$ cat config.mk
export PLATFORM = asap7
export DESIGN_NAME = tail_light_seq
export DESIGN_NICKNAME = d
export VERILOG_FILES = /design/src/rtl/tail_light_pkg.sv /design/src/rtl/tick_prescaler.sv /design/src/rtl/tail_light_seq.sv
export SDC_FILE = /design/constraint.sdc
export NUM_CORES = 1
export LEC_CHECK = 0
export ABC_CLOCK_PERIOD_IN_PS = 330
export BUFFER_PORTS_ARGS = -buffer_cell BUFx2_ASAP7_75t_R
export CAP_MARGIN = 20
export CORE_UTILIZATION = 59
export CORNER = BC
export DETAILED_ROUTE_END_ITERATION = 10
export PLACE_DENSITY_LB_ADDON = 0.12
export SYNTH_ARGS = -nofsm -noshare
export SYNTH_HDL_FRONTEND = slang
export SYNTH_SLANG_ARGS = --single-unit
$ cat constraint.sdc
# times in ps, capacitances in fF
create_clock -name ADC_CLK_10 -period 330 [get_ports ADC_CLK_10]
set_input_delay 66 -clock ADC_CLK_10 [delete_from_list [all_inputs] [get_ports ADC_CLK_10]]
set_output_delay 66 -clock ADC_CLK_10 [all_outputs]
set_load 2 [all_outputs]
$ cat src/rtl/tail_light_pkg.sv
// tail_light_pkg: shared state, mode codes and fill-pattern helper for the tail-light sequencer
package tail_light_pkg;
  localparam int LAMPS_MAX = 8;
  typedef enum logic [1:0] {IDLE, HAZ, TURN, LANE} state_t;
  localparam logic [2:0] MODE_IDLE   = 3'd0;
  localparam logic [2:0] MODE_HAZ    = 3'd1;
  localparam logic [2:0] MODE_TURN_L = 3'd2;
  localparam logic [2:0] MODE_TURN_R = 3'd3;
  localparam logic [2:0] MODE_LANE_L = 3'd4;
  localparam logic [2:0] MODE_LANE_R = 3'd5;
  function automatic logic [LAMPS_MAX-1:0] fill_pattern(input logic [3:0] step);
    return LAMPS_MAX'((9'd1 << step) - 9'd1);
  endfunction
endpackage

$ cat src/rtl/tick_prescaler.sv
// tick_prescaler: one-cycle tick every TICK_DIV clocks, restartable by clr
module tick_prescaler #(
  parameter int TICK_DIV = 5000000
) (
  input  logic ADC_CLK_10,
  input  logic RST,
  input  logic clr,
  output logic tick
);
  localparam int W = $clog2(TICK_DIV);
  logic [W-1:0] r_cnt;
  assign tick = r_cnt == W'(TICK_DIV - 1);
  // count 0..TICK_DIV-1, restarting from zero when the owner changes activity
  always_ff @(posedge ADC_CLK_10)
    r_cnt <= (RST || clr || tick) ? '0 : r_cnt + W'(1);
endmodule

$ cat src/rtl/tail_light_seq.sv
// tail_light_seq: turn/hazard/brake/lane-change sequencer for two lamp banks
module tail_light_seq
  import tail_light_pkg::*;
#(
  parameter int LAMPS     = 3,
  parameter int TICK_DIV  = 5000000,
  parameter int LC_CYCLES = 3
) (
  input  logic             ADC_CLK_10,
  input  logic             RST,
  input  logic             hazard,
  input  logic             turn_en,
  input  logic             turn_dir,
  input  logic             brake,
  input  logic             lane_req,
  output logic [LAMPS-1:0] led_left,
  output logic [LAMPS-1:0] led_right,
  output logic [2:0]       mode_code,
  output logic             brake_active
);
  localparam logic [LAMPS-1:0] ONES = {LAMPS{1'b1}};
  state_t           r_state;
  state_t           w_next;
  logic [3:0]       r_step;
  logic [3:0]       r_lc_count;
  logic             r_phase;
  logic             r_dir;
  logic             r_lane_dir;
  logic             r_brake_q;
  logic             w_tick;
  logic             w_clr;
  logic             w_wrap;
  logic             w_lane_done;
  logic             w_sdir;
  logic [LAMPS-1:0] w_sig;
  logic [LAMPS-1:0] w_bank;
  tick_prescaler #(.TICK_DIV(TICK_DIV)) u_prescaler (
    .ADC_CLK_10(ADC_CLK_10),
    .RST       (RST),
    .clr       (w_clr),
    .tick      (w_tick)
  );
  // next state by priority hazard > turn > lane in progress/request > idle; clear timing on any activity change
  always_comb begin
    w_wrap      = w_tick && r_step == 4'(LAMPS);
    w_lane_done = r_state == LANE && w_wrap && r_lc_count == 4'(LC_CYCLES - 1);
    w_next      = hazard ? HAZ : turn_en ? TURN : r_state == LANE ? (w_lane_done ? IDLE : LANE) : lane_req ? LANE : IDLE;
    w_clr       = w_next != r_state || (r_state == TURN && turn_dir != r_dir);
  end
  // sequencer state: fill step, hazard phase, lane sweep count and sampled inputs
  always_ff @(posedge ADC_CLK_10)
    if (RST) begin
      r_state    <= IDLE;
      r_step     <= '0;
      r_lc_count <= '0;
      r_phase    <= 1'b1;
      r_dir      <= 1'b0;
      r_lane_dir <= 1'b0;
      r_brake_q  <= 1'b0;
    end else begin
      r_state    <= w_next;
      r_step     <= w_clr ? '0 : (w_tick && (r_state == TURN || r_state == LANE)) ? (w_wrap ? '0 : r_step + 4'd1) : r_step;
      r_lc_count <= (r_state != LANE || w_next != LANE) ? '0 : w_wrap ? r_lc_count + 4'd1 : r_lc_count;
      r_phase    <= w_clr ? 1'b1 : w_tick ? ~r_phase : r_phase;
      r_dir      <= turn_dir;
      r_lane_dir <= (r_state != LANE && w_next == LANE) ? turn_dir : r_lane_dir;
      r_brake_q  <= brake;
    end
  // Moore decode of lamp banks and mode code from registered state
  always_comb begin
    w_sig     = LAMPS'(fill_pattern(r_step));
    w_bank    = r_brake_q ? ONES : '0;
    w_sdir    = r_state == LANE ? r_lane_dir : r_dir;
    led_left  = r_state == IDLE ? w_bank : r_state == HAZ ? (r_phase ? ONES : '0) : w_sdir ? w_sig : w_bank;
    led_right = r_state == IDLE ? w_bank : r_state == HAZ ? (r_phase ? ONES : '0) : w_sdir ? w_bank : w_sig;
    mode_code = r_state == IDLE ? MODE_IDLE : r_state == HAZ ? MODE_HAZ :
                r_state == TURN ? (w_sdir ? MODE_TURN_L : MODE_TURN_R) : (w_sdir ? MODE_LANE_L : MODE_LANE_R);
  end
  assign brake_active = r_brake_q;
endmodule

==> flow_metrics.env, run 1 <==
export IMPL_die_width_um=8.97
export IMPL_grt_pass1_vias=1872
export IMPL_synthCells=225
export IMPL_setup_viol=0
export IMPL_dp_cells=286
export IMPL_nets=250
export IMPL_portBuffers=16
export IMPL_core_area_um2=46.7
export IMPL_synth_top_area_share_pct=37.7
export IMPL_reg2regPathDepth=6
export IMPL_design_die_area_um2=80.4
export IMPL_min_delay_start="brake"
export IMPL_gr_total_overflow=0
export IMPL_synth_nets=232
export IMPL_status="complete, no violations"
export IMPL_wl_m2_um=187
export IMPL_wl_per_cell_um=1.55
export IMPL_slowest_delay_ps=43
export IMPL_fin_area_um2=31.5
export IMPL_io_pins=17
export IMPL_drt_iter0_markers=28
export IMPL_synth_main_ff_cell="DFFHQNx1"
export IMPL_dp_final_hpwl_um=351
export IMPL_cp_required_ps=264
export IMPL_ant_nets=0
export IMPL_hold_class="primary input to flop"
export IMPL_endpoint_kind="output pin"
export IMPL_first_pass_iters=3
export IMPL_skew_ps=4.73
export IMPL_synth_most_common_cell="DFFHQNx1"
export IMPL_cts_buffers=5
export IMPL_h_tree_depth=2
export IMPL_place_congestion=0.525
export IMPL_cts_hold_buf=0
export IMPL_crit_fanout=15
export IMPL_syn2layout_area_growth_pct=9.97
export IMPL_clk_pin_slew_ps=27
export IMPL_rsz0062_at_grt="false"
export IMPL_worst_path_buf_inv=2
export IMPL_n_fill_cell=262
export IMPL_cp_slowest_cell="DFFHQNx1"
export IMPL_root_buffer="BUFx2"
export IMPL_min_path_cells=2
export IMPL_clock_fmax_mhz=3350
export IMPL_synth_area_leaders="DFFHQNx1 38%, AND3x1 7.9%, NAND2x1 6.4%, OR3x1 5.5%, AND2x2 4.9%"
export IMPL_syn_area_um2=28.7
export IMPL_place_area_um2=30.9
export IMPL_power_density_nw_per_um2=9490
export IMPL_grt_pass1_wl_um=768
export IMPL_syn_area_per_cell_um2=0.127
export IMPL_synth_cell_types=30
export IMPL_n_antenna_cell=0
export IMPL_gr_usage_all_layers_pct=7.47
export IMPL_synth_seq_cells=37
export IMPL_dp_slack_ps=57.2
export IMPL_period_minus_slack_ps=299
export IMPL_utilization_pct=67.5
export IMPL_num_vias=1970
export IMPL_ys_async_sr_fraction_pct=0
export IMPL_criticalPathCategory="flop to output pin"
export IMPL_yosys_top_cells_count="37 x DFFHQNx1, 26 x AND3x1, 21 x NAND2x1"
export IMPL_clockBufferDepth=2
export IMPL_routed_via_density=6.70
export IMPL_worstReg2RegEnd="u_prescaler.r_cnt[22]"
export IMPL_maxSlewHeadroom_pct=76.4
export IMPL_postCtsSetupBuffers=0
export IMPL_max_cap_violations=0
export IMPL_clock_latency_ps=39
export IMPL_rows=25
export IMPL_ys_warn_count=1
export IMPL_final_cells=294
export IMPL_vdd_drop_max_mv=2.24
export IMPL_tritoncts="done"
export IMPL_worst_pin_slew_ps=75.5
export IMPL_leakagePower_uw=0.0187
export IMPL_initial_core_util_pct=61.4
export IMPL_yosysTopAreaCell="DFFHQNx1"
export IMPL_fin_crit_sh_pct=90.5
export IMPL_cts_sinks=37
export IMPL_cts_resized=0
export IMPL_slew_violations=0
export IMPL_die_y_um=8.97
export IMPL_whs_endpoint="brake_active"
export IMPL_crit_chain="BUFx3 -> OA21x2 -> OA21x2 -> AO21x1 -> AO32x1 -> AOI21x1 -> BUFx2"
export IMPL_worstSetupStartpointType="flop"
export IMPL_fin_ws_ps=31.4
export IMPL_r2r_start="u_prescaler.r_cnt[0]"
export IMPL_r2r_slack_ps=59
export IMPL_grt_max_degree=16
export IMPL_timing_setup_tns_ps=0
export IMPL_hold_viol=0
export IMPL_wirelength_um=456
export IMPL_drc=0
export IMPL_dr_wl_m3_um=224
export IMPL_dr_wl_m4_um=26
export IMPL_path_common_cell="OA21x2"
export IMPL_drive_gt1_share_pct=32.0
export IMPL_worstPathArrival_ps=233
export IMPL_crit_family="compound AO/OA/AOI/OAI gates"
export IMPL_yosysSeqAreaShare_pct=37.7
worst register-to-register path, stage by stage (launching register included):
cell      delay (ps)
DFFHQNx1          51
OR5x1             54
OR3x2             42
OR4x1             38
OR5x1             40
XOR2x2            28
AND2x4            13
layout by cell type (no fill, tap or decap):
cell / netlist / final
DFFHQNx1: 37 / 37
AND3x1: 26 / 26
BUFx2: 7 / 22
NAND2x1: 21 / 21
INVx1: 18 / 18
OR3x1: 18 / 18
AND2x2: 16 / 16
OAI21x1: 9 / 9
OR4x1: 8 / 8
OR2x2: 8 / 8
NOR2x1: 7 / 7
OA21x2: 7 / 7
AO21x1: 6 / 6
XOR2x2: 6 / 6
OA211x2: 5 / 5
OR5x1: 5 / 5
AOI21x1: 4 / 4
XNOR2x2: 3 / 3
BUFx3: 0 / 3
NOR3x1: 2 / 2
AO221x1: 2 / 2
AO32x1: 1 / 1
OA31x2: 1 / 1
OR4x2: 1 / 1
OA22x2: 1 / 1
AND4x1: 1 / 1
AND3x2: 1 / 1
OR3x2: 1 / 1
XNOR2x1: 1 / 1
AND2x4: 1 / 1
BUFx4f: 0 / 1
INVx3: 0 / 1
stage by stage:
step	hold slack (ps)	total power [uW]
6_report	37.6	299
2_1_floorplan	43.7	207
5_1_grt	34.5	307
3_3_place_gp	45.7	215
3_5_place_dp	45.3	216
4_1_cts	37.1	300
sequential cells by signal, summed over array words and instances, names as in the netlist:
signal,flops
brake_active,1
r_dir,1
r_state,2
u_prescaler.r_cnt,23
r_lc_count,4
r_step,4
r_phase,1
r_lane_dir,1
worst max path at each step:
| stage | start | to | slack (ps) | cells after the start |
|---|---|---|---|---|
| final | r_state[1] | led_left[1] | 31 | 7 |
| after global routing | r_state[1] | led_left[2] | 24 | 7 |
| after CTS | r_state[1] | led_left[1] | 33 | 7 |
| after detailed placement | u_prescaler.r_cnt[0] | u_prescaler.r_cnt[22] | 57 | 6 |
| after global placement | u_prescaler.r_cnt[0] | u_prescaler.r_cnt[22] | 62 | 6 |
| after floorplan | u_prescaler.r_cnt[0] | u_prescaler.r_cnt[22] | 79 | 7 |
report_power, final:
group,internal [uW],switching [uW],leakage [uW]
combinational,18.0,19.4,0.0122
sequential,170,1.88,0.00604
clock,33.2,56.6,0.000397
total,221,77.9,0.0187
cell families (layout without fill, tap and decap cells):
kind of cell    after synthesis  after routing  share of synthesized area, %
xor+xnor                     10             10                          5.65
simple gates                116            116                          37.3
flops                        37             37                          37.7
compound gates               36             36                          14.4
buf+inv                      26             45                          5.04
cell type report:
| type | count | area (um^2) | share of cell area [%] |
|---|---|---|---|
| multi-input combinational | 162 | 16.4 | 52.1 |
| sequential | 37 | 10.8 | 34.2 |
| tap | 50 | 1.46 | 4.63 |
| timing repair buffer | 19 | 1.43 | 4.53 |
| inverter | 18 | 0.787 | 2.50 |
| clock buffer | 7 | 0.554 | 1.76 |
| clock inverter | 1 | 0.0729 | 0.231 |
per-layer routing:
metal	vias up	share of wire, %	GRT usage [%]
M7	-	0	0
M6	0	0	0
M5	0	3.7	2.58
M4	24	5.7	2.94
M3	74	49	14.1
M2	1058	41	16.9
M1	814	-	-
Power figures use the tool's default switching activity.
==> run 2, diff against run 1 <==
--- a/config.mk
+++ b/config.mk
@@ -11,7 +11,7 @@
 export CORE_UTILIZATION = 59
 export CORNER = BC
 export DETAILED_ROUTE_END_ITERATION = 10
-export PLACE_DENSITY_LB_ADDON = 0.12
+export PLACE_DENSITY = 0.8
 export SYNTH_ARGS = -nofsm -noshare
 export SYNTH_HDL_FRONTEND = slang
 export SYNTH_SLANG_ARGS = --single-unit
==> flow_metrics.env, run 2 (synthesis gave the netlist of run 1 again) <==
export IMPL_clock_latency_ps=39
export IMPL_clockBufferDepth=2
export IMPL_crit_fanout=7
export IMPL_dp_final_hpwl_um=324
export IMPL_cp_slowest_cell="DFFHQNx1"
export IMPL_wl_per_cell_um=1.47
export IMPL_period_minus_slack_ps=311
export IMPL_cp_num_cells=7
export IMPL_maxSlewHeadroom_pct=76.5
export IMPL_cts_resized=0
export IMPL_vdd_drop_max_mv=2.48
export IMPL_utilization_pct=67.8
export IMPL_root_buffer="BUFx2"
export IMPL_crit_chain="NOR2x1 -> AND2x2 -> OA21x2 -> AO21x1 -> AO32x1 -> AOI21x1 -> BUFx2"
export IMPL_syn2layout_area_growth_pct=10.4
export IMPL_cp_required_ps=264
export IMPL_crit_start="r_state[1]"
export IMPL_worst_pin_slew_ps=75.3
export IMPL_drt_iter0_markers=37
export IMPL_nets=250
export IMPL_fin_crit_sh_pct=94.2
export IMPL_skew_ps=3.68
export IMPL_hold_class="primary input to flop"
export IMPL_worst_path_buf_inv=1
export IMPL_clk_pin_slew_ps=26
export IMPL_timing_setup_tns_ps=0
export IMPL_hold_viol=0
export IMPL_largestRegisters="u_prescaler.r_cnt x23, r_lc_count x4, r_step x4"
export IMPL_initial_core_util_pct=61.4
export IMPL_slew_violations=0
export IMPL_endpoint_kind="output pin"
export IMPL_rsz0062_at_grt="false"
export IMPL_cts_sinks=37
export IMPL_reg2regPathDepth=6
export IMPL_postCtsSetupBuffers=0
export IMPL_gr_total_overflow=0
export IMPL_n_antenna_cell=0
export IMPL_max_cap_violations=0
export IMPL_slowest_delay_ps=57
export IMPL_r2r_slack_ps=62
export IMPL_grt_pass1_vias=1775
export IMPL_die_width_um=8.97
export IMPL_final_common_cell="DFFHQNx1"
export IMPL_num_vias=1964
export IMPL_worstSetupStartpointType="flop"
export IMPL_tritoncts="done"
export IMPL_ant_nets=0
export IMPL_io_pins=17
export IMPL_first_pass_iters=3
export IMPL_wirelength_um=431
export IMPL_final_cell_mix="37 x DFFHQNx1, 26 x AND3x1, 21 x NAND2x1, 21 x BUFx2"
export IMPL_rows=25
export IMPL_clock_fmax_mhz=3220
export IMPL_die_y_um=8.97
export IMPL_leakagePower_uw=0.0188
export IMPL_setup_viol=0
export IMPL_place_congestion=0.531
export IMPL_grt_max_degree=15
export IMPL_portBuffers=16
export IMPL_criticalPathCategory="flop to output pin"
export IMPL_top_register="u_prescaler.r_cnt"
export IMPL_grt_pass1_wl_um=718
export IMPL_status="complete, no violations"
export IMPL_r2r_start="u_prescaler.r_cnt[0]"
export IMPL_largest_reg_flops=23
export IMPL_drc=0
export IMPL_h_tree_depth=2
export IMPL_routed_via_density=6.68
export IMPL_min_delay_start="brake"
export IMPL_crit_family="compound AO/OA/AOI/OAI gates"
export IMPL_cts_buffers=5
export IMPL_worstPathArrival_ps=245
export IMPL_design_die_area_um2=80.4
export IMPL_worstReg2RegEnd="u_prescaler.r_cnt[22]"
export IMPL_power_density_nw_per_um2=9900
export IMPL_crit_path_end="led_left[1]"
export IMPL_cts_hold_buf=0
export IMPL_drive_gt1_share_pct=32.0
export IMPL_gr_usage_all_layers_pct=6.97
export IMPL_core_area_um2=46.7
[run 2: final cells by class]
class,count,area (um^2)
Multi-Input combinational cell,162,16.4
Fill cell,276,15.0
Sequential cell,37,10.8
Tap cell,50,1.46
Timing Repair Buffer,19,1.43
Inverter,18,0.787
Clock buffer,6,0.598
Clock inverter,2,0.146
[run 2: how the worst min path moves through the flow]
stage | cells past startpoint | endpoint
global placement | 2 | u_prescaler.r_cnt[4]
detailed placement | 2 | u_prescaler.r_cnt[4]
global route | 2 | brake_active
finish | 2 | brake_active
floorplan | 2 | u_prescaler.r_cnt[4]
CTS | 2 | brake_active
[run 2: through the flow]
stage	cell area, um^2	total power (uW)	std cells	setup WS [ps]	hold WS [ps]
finish	31.6	313	294	19.3	36.3
global route	31.6	322	294	9.95	33.5
CTS	31.6	315	294	19.7	35.8
detailed placement	30.9	216	286	59.9	46.9
global placement	30.9	216	286	61.3	45.9
floorplan	28.6	207	225	79.1	43.7
[run 2: worst register-to-register path: cells and delay by family, from the launching register on]
| family | cells | stage delay [ps] |
|---|---|---|
| DFF | 1 | 51 |
| xor gates and xnor gates | 1 | 27 |
| and+or+nand+nor | 5 | 185 |
[run 2: power by group]
part	total [uW]	internal [uW]	switching [uW]
clock	104	44.4	59.6
combinational	37.1	18.0	19.1
sequential	172	170	2.22
[run 2: per-layer routing]
| layer | track usage, % | vias up | wire length (um) |
|---|---|---|---|
| M1 | - | 815 | - |
| M2 | 15.9 | 1065 | 183 |
| M3 | 13.2 | 67 | 205 |
| M4 | 2.31 | 17 | 27 |
| M5 | 2.69 | 0 | 15 |
| M6 | 0 | 0 | 0 |
| M7 | 0 | - | 0 |
==> run 3, diff against run 2 <==
--- a/config.mk
+++ b/config.mk
@@ -5,7 +5,7 @@
 export SDC_FILE = /design/constraint.sdc
 export NUM_CORES = 1
 export LEC_CHECK = 0
-export ABC_CLOCK_PERIOD_IN_PS = 330
+export ABC_CLOCK_PERIOD_IN_PS = 310
 export BUFFER_PORTS_ARGS = -buffer_cell BUFx2_ASAP7_75t_R
 export CAP_MARGIN = 20
 export CORE_UTILIZATION = 59
==> constraint.sdc (replaced) <==
# times in ps, capacitances in fF
create_clock -name ADC_CLK_10 -period 310 [get_ports ADC_CLK_10]
set_input_delay 62 -clock ADC_CLK_10 [delete_from_list [all_inputs] [get_ports ADC_CLK_10]]
set_output_delay 62 -clock ADC_CLK_10 [all_outputs]
set_load 2 [all_outputs]
==> flow_metrics.env, run 3 (synthesis gave the netlist of run 1 again) <==
export IMPL_setup_viol=0
export IMPL_final_common_cell="DFFHQNx1"
export IMPL_worst_pin_slew_ps=73.4
export IMPL_gr_usage_all_layers_pct=7.07
export IMPL_grt_most_used_layer="M2"
export IMPL_crit_family="compound AO/OA/AOI/OAI gates"
export IMPL_num_vias=1906
export IMPL_grt_pass1_wl_um=725
export IMPL_largestRegisters="u_prescaler.r_cnt x23, r_lc_count x4, r_step x4"
export IMPL_cp_required_ps=248
export IMPL_die_y_um=8.97
export IMPL_utilization_pct=68.5
export IMPL_cts_buffers=5
export IMPL_slew_violations=0
export IMPL_top_register="u_prescaler.r_cnt"
export IMPL_n_antenna_cell=0
export IMPL_design_die_area_um2=80.4
export IMPL_h_tree_depth=2
export IMPL_worst_path_buf_inv=2
export IMPL_crit_fanout=15
export IMPL_cts_sinks=37
export IMPL_slowest_delay_ps=43
export IMPL_die_width_um=8.97
export IMPL_dp_final_hpwl_um=322
export IMPL_routed_via_density=6.46
export IMPL_hold_class="primary input to flop"
export IMPL_clk_pin_slew_ps=26
export IMPL_leakagePower_uw=0.0192
export IMPL_fin_crit_sh_pct=93.4
export IMPL_nets=251
export IMPL_cp_slowest_cell="DFFHQNx1"
export IMPL_wirelength_um=421
export IMPL_drt_iter0_markers=31
export IMPL_criticalPathCategory="flop to output pin"
export IMPL_vdd_drop_max_mv=3.37
export IMPL_grt_pass1_vias=1812
export IMPL_clock_latency_ps=39
export IMPL_cts_hold_buf=0
export IMPL_initial_core_util_pct=61.4
export IMPL_path_common_cell="OA21x2"
export IMPL_place_congestion=0.525
export IMPL_r2r_start="u_prescaler.r_cnt[0]"
export IMPL_root_buffer="BUFx2"
export IMPL_hold_viol=0
export IMPL_worstPathArrival_ps=227
export IMPL_wl_per_cell_um=1.43
export IMPL_postCtsSetupBuffers=0
export IMPL_largest_reg_flops=23
export IMPL_crit_start="r_state[1]"
export IMPL_core_area_um2=46.7
export IMPL_maxSlewHeadroom_pct=77.1
export IMPL_status="complete, no violations"
export IMPL_n_fill_cell=252
export IMPL_gr_total_overflow=0
export IMPL_ant_nets=0
export IMPL_grt_max_degree=16
export IMPL_clockBufferDepth=2
export IMPL_worstSetupStartpointType="flop"
export IMPL_m2_usage_pct=15.4
export IMPL_drive_gt1_share_pct=32.2
export IMPL_rows=25
export IMPL_endpoint_kind="output pin"
export IMPL_io_pins=17
export IMPL_tritoncts="done"
export IMPL_gr_usage_m4_pct=2.89
export IMPL_max_cap_violations=0
export IMPL_first_pass_iters=3
export IMPL_cts_resized=0
export IMPL_power_density_nw_per_um2=11200
export IMPL_period_minus_slack_ps=289
export IMPL_rsz0062_at_grt="false"
export IMPL_drc=0
export IMPL_crit_chain="BUFx3 -> OA21x2 -> OA21x2 -> AO21x1 -> AO32x1 -> AOI21x1 -> BUFx2"
export IMPL_syn2layout_area_growth_pct=11.6
export IMPL_use_m3_pct=13.5
export IMPL_final_cell_mix="37 x DFFHQNx1, 26 x AND3x1, 21 x NAND2x1, 21 x BUFx2"
export IMPL_timing_setup_tns_ps=0
export IMPL_portBuffers=16
export IMPL_clock_fmax_mhz=3450
export IMPL_skew_ps=3.31
export IMPL_min_delay_start="brake"
run 3: cell count changes in the layout (fill, tap and decap cells not counted):
cell    before  now
BUFx4f       0    1
BUFx12       1    0
BUFx3        3    4
BUFx24       0    1
INVx3        2    1
run 3: path summary, 6_finish.rpt:
path	to	slack (ps)	depth (start not counted)
worst min register to register	u_prescaler.r_cnt[4]	46	2
worst max-delay path	led_left[1]	21	7
worst min-delay path	brake_active	32	2
worst max register to register	u_prescaler.r_cnt[22]	63	6
run 3: power breakdown:
group,switching [uW],internal [uW]
logic,20.5,19.1
registers,2.07,181
clock network,63.0,74.1
total,85.5,274
run 3: per-layer routing:
| metal | vias up | wire, um |
|---|---|---|
| M3 | 69 | 198 |
| M6 | 0 | 0 |
| M4 | 17 | 32 |
| M2 | 1004 | 173 |
| M7 | - | 0 |
| M5 | 0 | 15 |
| M1 | 816 | - |
run 3: through the flow:
| step | hold WS, ps | setup WS [ps] | power, uW | cell area [um^2] | cells |
|---|---|---|---|---|---|
| 2_1_floorplan | 43.7 | 59.1 | 221 | 28.6 | 225 |
| 3_3_place_gp | 45.9 | 56.0 | 230 | 31.0 | 287 |
| 3_5_place_dp | 46.1 | 54.5 | 230 | 31.0 | 287 |
| 4_1_cts | 31.4 | 19.1 | 361 | 32.0 | 295 |
| 5_1_grt | 29.5 | 14.0 | 368 | 32.0 | 295 |
| 6_report | 32.1 | 20.5 | 359 | 32.0 | 295 |
run 3: cell type report:
cell class | count | area, um^2 | share of cell area (%)
multi-input combinational | 162 | 16.4 | 51.4
inverter | 18 | 0.787 | 2.46
timing repair buffer | 20 | 1.52 | 4.74
tap | 50 | 1.46 | 4.56
clock inverter | 1 | 0.0729 | 0.228
sequential | 37 | 10.8 | 33.8
clock buffer | 7 | 0.919 | 2.87
